File: src/rtl/weighted_round_robin.sv
// rtl/weighted_round_robin.sv - weighted round-robin arbiter with registered grant
//
// Purpose:
//   Arbitrates REQUEST_WIDTH requesters onto one shared resource. The current
//   owner keeps the grant for up to weight+1 consecutive cycles. After that, the
//   grant rotates to the next requester in circular order. All outputs come
//   straight from flops, so there is no combinational input-to-output path.
//
// Optional build macro:
//   WEIGHTED_ROUND_ROBIN_LOCK_EN - adds i_lock. While the owner is granted and
//   still requesting, i_lock pins the grant to it and freezes its credit.
//
// Ports:
//   clk            in   clock
//   rst_n          in   asynchronous active-low reset
//   i_request      in   [REQUEST_WIDTH]              request vector, bit i = requester i
//   i_weight       in   [REQUEST_WIDTH*WEIGHT_WIDTH] packed weights, slice i = requester i
//   i_lock         in   1 (LOCK_EN builds only)      hold current owner, freeze credit
//   o_grant_valid  out  1                            a grant is active this cycle
//   o_grant        out  [GRANT_WIDTH]                encoded granted index
//   o_grant_onehot out  [REQUEST_WIDTH]              one-hot grant, zero when not valid

module weighted_round_robin #(
  parameter int REQUEST_WIDTH = 8,
  parameter int WEIGHT_WIDTH  = 4,
  localparam int GRANT_WIDTH  = $clog2(REQUEST_WIDTH)
) (
  input  logic                                  clk,
  input  logic                                  rst_n,
  input  logic [REQUEST_WIDTH-1:0]              i_request,
  input  logic [REQUEST_WIDTH*WEIGHT_WIDTH-1:0] i_weight,
`ifdef WEIGHTED_ROUND_ROBIN_LOCK_EN
  input  logic                                  i_lock,
`endif
  output logic                                  o_grant_valid,
  output logic [GRANT_WIDTH-1:0]                o_grant,
  output logic [REQUEST_WIDTH-1:0]              o_grant_onehot
);

  logic [GRANT_WIDTH-1:0]   owner_q, owner_d;
  logic [WEIGHT_WIDTH-1:0]  credit_q, credit_d;
  logic                     valid_q, valid_d;
  logic [GRANT_WIDTH-1:0]   grant_q, grant_d;
  logic [REQUEST_WIDTH-1:0] onehot_q, onehot_d;

  logic [WEIGHT_WIDTH-1:0]  weight_arr [REQUEST_WIDTH];
  logic [WEIGHT_WIDTH-1:0]  owner_weight;
  logic                     owner_req;
  logic                     lock_hold;
  logic [GRANT_WIDTH-1:0]   next_idx;
  logic                     next_found;

  for (genvar g = 0; g < REQUEST_WIDTH; g++) begin : g_weight
    assign weight_arr[g] = i_weight[g*WEIGHT_WIDTH +: WEIGHT_WIDTH];
  end

  // The weight is looked up live, so lowering it mid-turn shortens the turn.
  assign owner_weight = weight_arr[owner_q];
  assign owner_req    = i_request[owner_q];

`ifdef WEIGHTED_ROUND_ROBIN_LOCK_EN
  assign lock_hold = valid_q & owner_req & i_lock;
`else
  assign lock_hold = 1'b0;
`endif

  // Circular search starting at owner+1 and ending with the owner itself.
  // This lets a sole requester win again right after its turn expires.
  always_comb begin
    int sum;
    next_idx   = owner_q;
    next_found = 1'b0;
    sum        = 0;
    for (int k = 1; k <= REQUEST_WIDTH; k++) begin
      sum = int'(owner_q) + k;
      if (sum >= REQUEST_WIDTH) sum = sum - REQUEST_WIDTH;
      if (!next_found && i_request[GRANT_WIDTH'(sum)]) begin
        next_found = 1'b1;
        next_idx   = GRANT_WIDTH'(sum);
      end
    end
  end

  // State register.
  always_ff @(posedge clk or negedge rst_n) begin
    if (!rst_n) begin
      owner_q  <= GRANT_WIDTH'(REQUEST_WIDTH - 1);
      credit_q <= '0;
      valid_q  <= 1'b0;
      grant_q  <= '0;
      onehot_q <= '0;
    end else begin
      owner_q  <= owner_d;
      credit_q <= credit_d;
      valid_q  <= valid_d;
      grant_q  <= grant_d;
      onehot_q <= onehot_d;
    end
  end

  // Next-state decision, in priority order: lock, hold, rotate, idle.
  always_comb begin
    owner_d  = owner_q;
    credit_d = credit_q;
    valid_d  = valid_q;
    grant_d  = grant_q;
    onehot_d = onehot_q;
    if (lock_hold) begin
      valid_d = 1'b1;
    end else if (valid_q && owner_req && (credit_q < owner_weight)) begin
      // The owner has credit left in this turn. HOLD requires credit < weight,
      // so the increment can never wrap.
      credit_d = credit_q + 1'b1;
    end else if (next_found) begin
      owner_d  = next_idx;
      credit_d = '0;
      valid_d  = 1'b1;
      grant_d  = next_idx;
      onehot_d = '0;
      onehot_d[next_idx] = 1'b1;
    end else begin
      // Idle: o_grant and the owner pointer are kept, so rotation later
      // resumes after the last owner.
      valid_d  = 1'b0;
      onehot_d = '0;
    end
  end

  // Outputs.
  always_comb begin
    o_grant_valid  = valid_q;
    o_grant        = grant_q;
    o_grant_onehot = onehot_q;
  end

endmodule

File: config.mk
export PLATFORM = asap7
export DESIGN_NAME = weighted_round_robin
export DESIGN_NICKNAME = d
export VERILOG_FILES = /design/src/rtl/weighted_round_robin.sv
export SDC_FILE = /design/constraint.sdc
export NUM_CORES = 1
export LEC_CHECK = 0
export ABC_AREA = 0
export ABC_CLOCK_PERIOD_IN_PS = 990
export BUFFER_PORTS_ARGS = -buffer_cell BUFx2_ASAP7_75t_R
export CELL_PAD_IN_SITES_DETAIL_PLACEMENT = 0
export CELL_PAD_IN_SITES_GLOBAL_PLACEMENT = 1
export CORE_MARGIN = 0.5
export CORE_UTILIZATION = 28
export CORNER = TC
export DETAILED_ROUTE_END_ITERATION = 7
export HOLD_SLACK_MARGIN = 12.0
export PLACE_DENSITY_LB_ADDON = 0.1
export SYNTH_ARGS = -nofsm -noshare
export SYNTH_HDL_FRONTEND = slang
export SYNTH_SLANG_ARGS = --single-unit
File: constraint.sdc
# times in ps, capacitances in fF
create_clock -name clk -period 990 [get_ports clk]
set_input_delay 99 -clock clk [delete_from_list [all_inputs] [get_ports clk]]
set_output_delay 99 -clock clk [all_outputs]
set_load 3 [all_outputs]
==> results.md, run 1 <==
GRT:
- Entering global routing, the biggest net connects 24 pins.
- The via count of the first global-routing pass is 2248.
- For this run, the total global-route usage over all layers was measured as 6.59%.
- The global-route wire length before repair is 1080 um.
- After global routing the overflow that remains totals 0.

Floorplanning:
- In this run the horizontal extent of the chip is 11.3 um.
- The floorplan die area is between 100 and 150 um2.
- After floorplanning, the core was divided into 38 placement rows.
- The core region is 105 um2.
- The height of the die is roughly 11 um.
- The number of top-level pins is between 50 and 60.
- The starting utilization of the core area is 28.4%.

Clock tree:
- The clock passes through at most 2 buffers.
- CTS built an H-tree with a depth of 1.
- The post-CTS setup-driven buffer insertion count is 0.
- The number of clock sinks is 19.
- The number of clock buffers added by TritonCTS is 3.
- In this run, post-CTS repair resized a total of 0 instances.
- CTS placed an instance of BUFx2_ASAP7_75t_R at the clock tree root.
- The CTS tree is built.
- After clock tree synthesis, the clock-pin slew on the worst setup and hold paths is roughly 32 ps.
- The latest clock arrival within the worst-skew pair is about 45 ps.
- The number of hold-repair buffers added at the cts stage is 0.

Timing:
- Subtracting the final worst setup slack from the clock period gives approximately 590 ps.
- Setup repair after global routing left no endpoint under its margin.
- The final hold violation count is 0.
- The final max-slew violation count is 0.
- The slew at the pin closest to its max-slew limit is 197 ps.
- The final critical-path share of the clock period is between 50% and 60%.
- Derived from the worst setup path, the maximum achievable clock frequency is 1700 MHz.
- Setup violations remaining at the end of the flow were counted as 0.
- The post-route setup TNS is 0 ps.
- The final worst clock skew is around 3.7 ps.
- The worst-case headroom to the max-slew limit is between 30% and 40%.

Detailed routing:
- The detailed router placed approximately 2300 vias in this run.
- After detailed routing, the average wire length per cell comes to 1.74 um.
- The total wire length after detailed routing is ~660 um.
- The detailed router finished its first iteration with 36 violations.
- After detailed routing, the number of remaining DRC violations is 0.
- In the routed layout, each cell is associated on average with a via count of 6.15.
- The length of the first detailed-routing pass in iterations is 2.
- Once detail routing completed, the nets flagged for antenna violations numbered 0.

Critical path:
- The kind of end point of the critical path is a flop.
- The critical path arrival is around 600 ps.
- The origin of the critical flop-to-flop path is owner_q[0].
- Of all nets on the critical path, the largest fanout is 22.
- The sort of element at the start of the critical path is a flop.
- STA puts the critical path data required time at 1019 ps.
- The critical path start-end classification is flop to flop.
- The critical path starts at owner_q[0].

Min path:
- The launch instance of the worst min-delay path is o_grant[0].
- The type of the tightest min-delay check is flop to flop.

Layout:
- In the layout the commonest cells are 57 x BUFx2_ASAP7_75t_R, 30 x INVx1_ASAP7_75t_R, 20 x AO21x1_ASAP7_75t_R, 20 x AND2x2_ASAP7_75t_R.
- The layout overhead on the synthesized area is 19.1%.
- The number of antenna diodes in the final layout is 0.
- The finished cells cover approximately 36 um2.
- At the end of the flow, the number of nets in the layout was between 300 and 400.
- The fraction of final layout cells sized beyond drive strength 1 is 43.4%.
- The library cell used most frequently in the layout, excluding fill and tap cells, is BUFx2_ASAP7_75t_R.
- The finished layout holds 380 standard cells, fillers aside.

Synth:
- The count of synthesis-stage warnings from yosys is 1.
- The number of synthesized register bits is 19.
- After technology mapping, the gate count stands at about 240.
- The synthesized area is around 30 um2.
- The count of cell types in the netlist is 36.
- The mean instance size in the synthesized netlist is approximately 0.12 um2.
- The fraction of the yosys area taken by sequential cells is between 20% and 30%.

Placed design:
- The standard cell area after detailed placement is 35.2 um2.
- The final weighted congestion in routability-driven placement is 0.514.
- Detailed placement ended at an HPWL of ~540 um.
- The count of port buffers added during placement is 53.
- The instance count after placement with tap cells included is 376.

Run status:
- The run finished with clean final reports.

Flow run:
- The count of max-cap constraint violations is 0.
final timing paths:
path | endpoint | slack (ps) | cells after the start
min reg2reg | o_grant[0] | 56 | 1
max reg2reg | o_grant_onehot[5] | 401 | 9
min in group asynchronous | o_grant[2] | 59 | 1
max in group asynchronous | owner_q[0] | 881 | 1
max | o_grant_onehot[5] | 401 | 9
min | o_grant[0] | 56 | 1
Yosys cell counts, drive strengths merged:
cell type | instances | area (um2)
INV | 31 | 1.37
AO21 | 22 | 1.95
AND2 | 20 | 1.75
DFFASRHQN | 19 | 7.20
NAND2 | 17 | 1.49
OA211 | 14 | 1.63
OA21 | 14 | 1.43
BUF | 13 | 1.56
AND3 | 11 | 0.977
XNOR2 | 11 | 1.76
OR3 | 10 | 0.875
AOI211 | 9 | 1.57
AO32 | 8 | 0.933
AOI21 | 6 | 0.700
NOR2 | 6 | 0.583
OR2 | 6 | 0.525
OAI21 | 5 | 0.583
AOI221 | 4 | 0.816
AND4 | 2 | 0.204
AOI22 | 2 | 0.292
NOR3 | 2 | 0.321
OR4 | 2 | 0.204
AO211 | 1 | 0.233
AO221 | 1 | 0.146
OA221 | 1 | 0.233
OA33 | 1 | 0.146
OAI22 | 1 | 0.146
TIEHI | 1 | 0.0437
XOR2 | 1 | 0.160
cell families (layout without fill, tap and decap cells):
family / count (synthesis) / after routing / synth area share [%]
AO/OA/AOI/OAI: 89 / 89 / 36.2
XOR/XNOR: 12 / 12 / 6.45
buffers and inverters: 44 / 89 / 9.82
flip-flops: 19 / 19 / 24.1
other: 1 / 19 / 0.147
AND/OR/NAND/NOR: 76 / 76 / 23.2
sequential cells by signal (all words and copies together) (netlist names):
register,count
credit_q,4
o_grant,3
o_grant_onehot,8
o_grant_valid,1
owner_q,3
layout make-up:
class	instances	area, um2
multi-input cells	177	19.7
well taps	76	2.22
clock buffers	4	0.292
fillers	575	69.7
inverters	31	1.37
repair buffers	54	3.95
tie cells	19	0.831
flip-flops and latches	19	7.20
layer usage:
layer | GRT usage, % | part of all wire [%] | routed length, um
M5 | 0.897 | 2.3 | 15
M6 | 0 | 0 | 0
M2 | 16.3 | 42 | 278
M3 | 13.6 | 49 | 328
M7 | 0 | 0 | 0
M4 | 0.997 | 6.0 | 40
worst max-delay path, cell delays in order, from the launching register on:
cell and delay, ps:
DFFASRHQNx1_ASAP7_75t_R 132, INVx1_ASAP7_75t_R 116, OA211x2_ASAP7_75t_R 85, AO21x1_ASAP7_75t_R 35, OA21x2_ASAP7_75t_R 35, AND4x1_ASAP7_75t_R 29
AND2x2_ASAP7_75t_R 28, AOI221x1_ASAP7_75t_R 42, AND3x1_ASAP7_75t_R 36, AO32x1_ASAP7_75t_R 25
stage by stage:
step | setup slack (ps) | hold WS [ps] | utilization [%]
4_1_cts | 393 | 56.8 | 33.8
3_3_place_gp | 404 | 58.7 | 33.5
3_5_place_dp | 401 | 58.7 | 33.5
6_report | 401 | 56.3 | 33.8
2_1_floorplan | 600 | 55.2 | -
5_1_grt | 369 | 56.6 | 33.8
Power of run 1 is not shown: default switching activity piles up to over one toggle a cycle in this logic, so the estimate is an artifact.
==> run 2: changes to the inputs <==
- ABC_CLOCK_PERIOD_IN_PS: 990 -> 490
- clock period: 990 -> 490 ps (I/O delays scaled with it)
==> run 2 against run 1 <==
  * Die area is the same
  * Clock-buffer cell count unchanged
  * Hold slack got worse by 33 ps
  * Via count rose by 1.8%
  * Critical path depth is 1 higher
  * Final area up 1.1%
  * Worst setup slack got worse by 350 ps
  * Core utilization increased by 0.37 points
  * Wire length down 0.60%
  * Sequential cell count did not move
  * Final cell count increased by 1.1%
  * Non-clock buffer count is 4 higher
  * Largest cell class unchanged
==> results.md, run 2 (synthesized netlist as in run 1, its figures left out) <==
Timing:
- Setup repair after global routing left no endpoint under its margin.
- The count of final setup violators is 0 (unchanged).
- The upper clock frequency limit is 2260 MHz (+33%).
- The final max-slew violation count is 0 (unchanged).
- The post-route minimum period is 442 ps (-147 ps).
- The slew at the pin closest to its max-slew limit came to 113 ps (-83.6 ps).
- The final hold violation count is 0 (unchanged).
- The post-route setup TNS was 0 ps (unchanged).
- The final critical-path share of the clock period is 90.2% (+31 points).
- The final worst clock skew is 4.38 ps (+0.675 ps).
- The worst-case headroom to the max-slew limit was 64.6% (+26 points).

Floorplanning:
- The floorplan die area is 128 um2 (unchanged).
- The core area is 105 um2 (unchanged).
- The height of the die is 11.3 um (unchanged).
- The starting utilization of the core area is 28.4% (unchanged).
- The die width is 11.3 um (unchanged).
- The number of top-level pins is 54 (unchanged).
- The site row count is 38 (unchanged).

Critical path:
- The origin of the critical flop-to-flop path is owner_q[1].
- The data required time of the critical path is 532 ps (-487 ps).
- The critical path start-end classification is flop to flop.
- The sort of element at the start of the critical path is a flop.
- Tracing the worst setup path back leads to its startpoint at owner_q[1].
- The peak fanout along the critical path is 42 (+91%).
- The worst setup path is captured at a flop.
- The critical path arrival is 484 ps (-134 ps).

Layout:
- The flip-flop count of the largest register, all copies and words added was 8 (unchanged).
- The most frequent standard cell in the layout excluding fill and tap cells is BUFx2_ASAP7_75t_R.
- The area of all placed cells without fillers came to 35.9 um2 (+1.1%).
- The fraction of final layout cells sized beyond drive strength 1 is 44.2% (+0.73 points).
- The final net count came to 351 (+1.2%).
- The layout overhead on the synthesized area is 20.4%.
- The number of cells in the finished layout apart from fillers came to 384 (+1.1%).
- The diode insertion count for antenna repair is 0 (unchanged).
- In the layout the commonest cells are 58 x BUFx2_ASAP7_75t_R, 30 x INVx1_ASAP7_75t_R, 20 x AO21x1_ASAP7_75t_R, 20 x AND2x2_ASAP7_75t_R.

Clock tree:
- TritonCTS built the clock tree.
- The number of clock sinks is 19 (unchanged).
- The number of gates resized after CTS came to 0 (unchanged).
- The buffer levels on the longest clock path came to 2 (unchanged).
- The post-CTS setup-driven buffer insertion count came to 0 (unchanged).
- The latest clock arrival within the worst-skew pair is 47 ps (about the same).
- The H-tree depth reported by CTS was 1 (unchanged).
- The clock buffer count from CTS came to 3 (unchanged).
- The clock tree root buffer cell is BUFx2_ASAP7_75t_R.
- The clock-pin slew on the worst setup and hold paths came to 34 ps (+2 ps).

Min path:
- The type of the tightest min-delay check is input port to async pin.

Detailed routing:
- The routed wire length per instance is 1.72 um (-1.6%).
- The via count normalized by instance count is 6.20 (+0.78%).
- The length of the first detailed-routing pass in iterations came to 2 (unchanged).
- The total wire length after detailed routing is 659 um (-0.60%).
- The post-route antenna net violation count is 0 (unchanged).
- The total number of vias is 2379 (+1.8%).
- The DRC violation count after routing is 0 (unchanged).
- The starting DRC count in detailed routing is 49 (+36%).

Placed design:
- The instance count after placement with tap cells included is 379 (+0.80%).
- The HPWL reported at the end of detailed placement is 542 um (-0.46%).
- The count of port buffers added during placement is 53 (unchanged).
- The final weighted congestion in routability-driven placement is 0.515 (+0.31%).
- The standard cell area after detailed placement is 35.6 um2 (+0.91%).

Flow run:
- The count of max-cap constraint violations is 0 (unchanged).

Run status:
- The flow ran to the end, and the final reports show no timing, DRC or antenna violations.

GRT:
- The sum of overflow across all layers after global routing is 0 (unchanged).
- The global-route wire length before repair is 1060 um (-1.0%).
- The aggregate global-route resource usage was 6.47% (-0.12 points).
- The via count of the first global-routing pass is 2259 (+0.49%).
- The pin count of the biggest net entering global routing is 43 (+79%).
run 2: changes by cell type in the layout (fill, tap and decap cells not counted):
| cell | previous run | this run |
|---|---|---|
| BUFx2_ASAP7_75t_R | 57 | 58 |
| BUFx3_ASAP7_75t_R | 1 | 3 |
| BUFx6f_ASAP7_75t_R | 0 | 1 |
run 2: area by class of cell:
cell class / instances / area [um2]
Timing Repair Buffer: 58 / 4.34
Inverter: 31 / 1.37
Multi-Input combinational cell: 177 / 19.7
Clock buffer: 4 / 0.292
Sequential cell: 19 / 7.20
Fill cell: 531 / 69.3
Tap cell: 76 / 2.22
Tie cell: 19 / 0.831
run 2: final timing paths:
path / slack (ps) / end / cells after the start
worst max-delay path: 48 / o_grant_onehot[1] / 10
worst min-delay path: 23 / o_grant_onehot[7] / 2
worst max register to register: 48 / o_grant_onehot[1] / 10
worst min register to register: 57 / o_grant[2] / 1
max in group asynchronous: 416 / owner_q[0] / 2
min in group clk: 57 / o_grant[2] / 1
run 2: worst max-delay path, stage by stage, from the launching register on:
cell	delay (ps)
DFFASRHQNx1_ASAP7_75t_R	65
BUFx6f_ASAP7_75t_R	36
INVx2_ASAP7_75t_R	42
AND3x1_ASAP7_75t_R	34
AOI211x1_ASAP7_75t_R	14
OA33x2_ASAP7_75t_R	47
OA211x2_ASAP7_75t_R	39
OAI21x1_ASAP7_75t_R	35
AO21x2_ASAP7_75t_R	54
NOR3x1_ASAP7_75t_R	22
AO32x1_ASAP7_75t_R	38
run 2: metrics by stage:
stage / setup WS (ps) / util [%] / hold slack, ps
2_1_floorplan: 99.8 / - / 22.3
3_3_place_gp: 54.1 / 33.8 / 59.4
3_5_place_dp: 53.0 / 33.8 / 58.9
4_1_cts: 48.9 / 34.1 / 24.3
5_1_grt: 24.9 / 34.1 / 24.7
6_report: 47.8 / 34.1 / 23.2
run 2: per-layer routing:
layer  vias up  share of wire, %  wire (um)  track usage (%)
M4          31               4.7         31            0.933
M6           0                 0          0                0
M7           -                 0          0                0
M2        1286                44        287             15.8
M5           0               2.4         16             1.16
M3          92                49        324             13.4
M1         970                 -          -                -
run 2: repair_timing:
action | CTS | global route
hold endpoints to repair | 16 | 0
hold buffers | 1 | 0
setup endpoints to repair | 0 | 0
Power of run 2 is left out for the same reason.
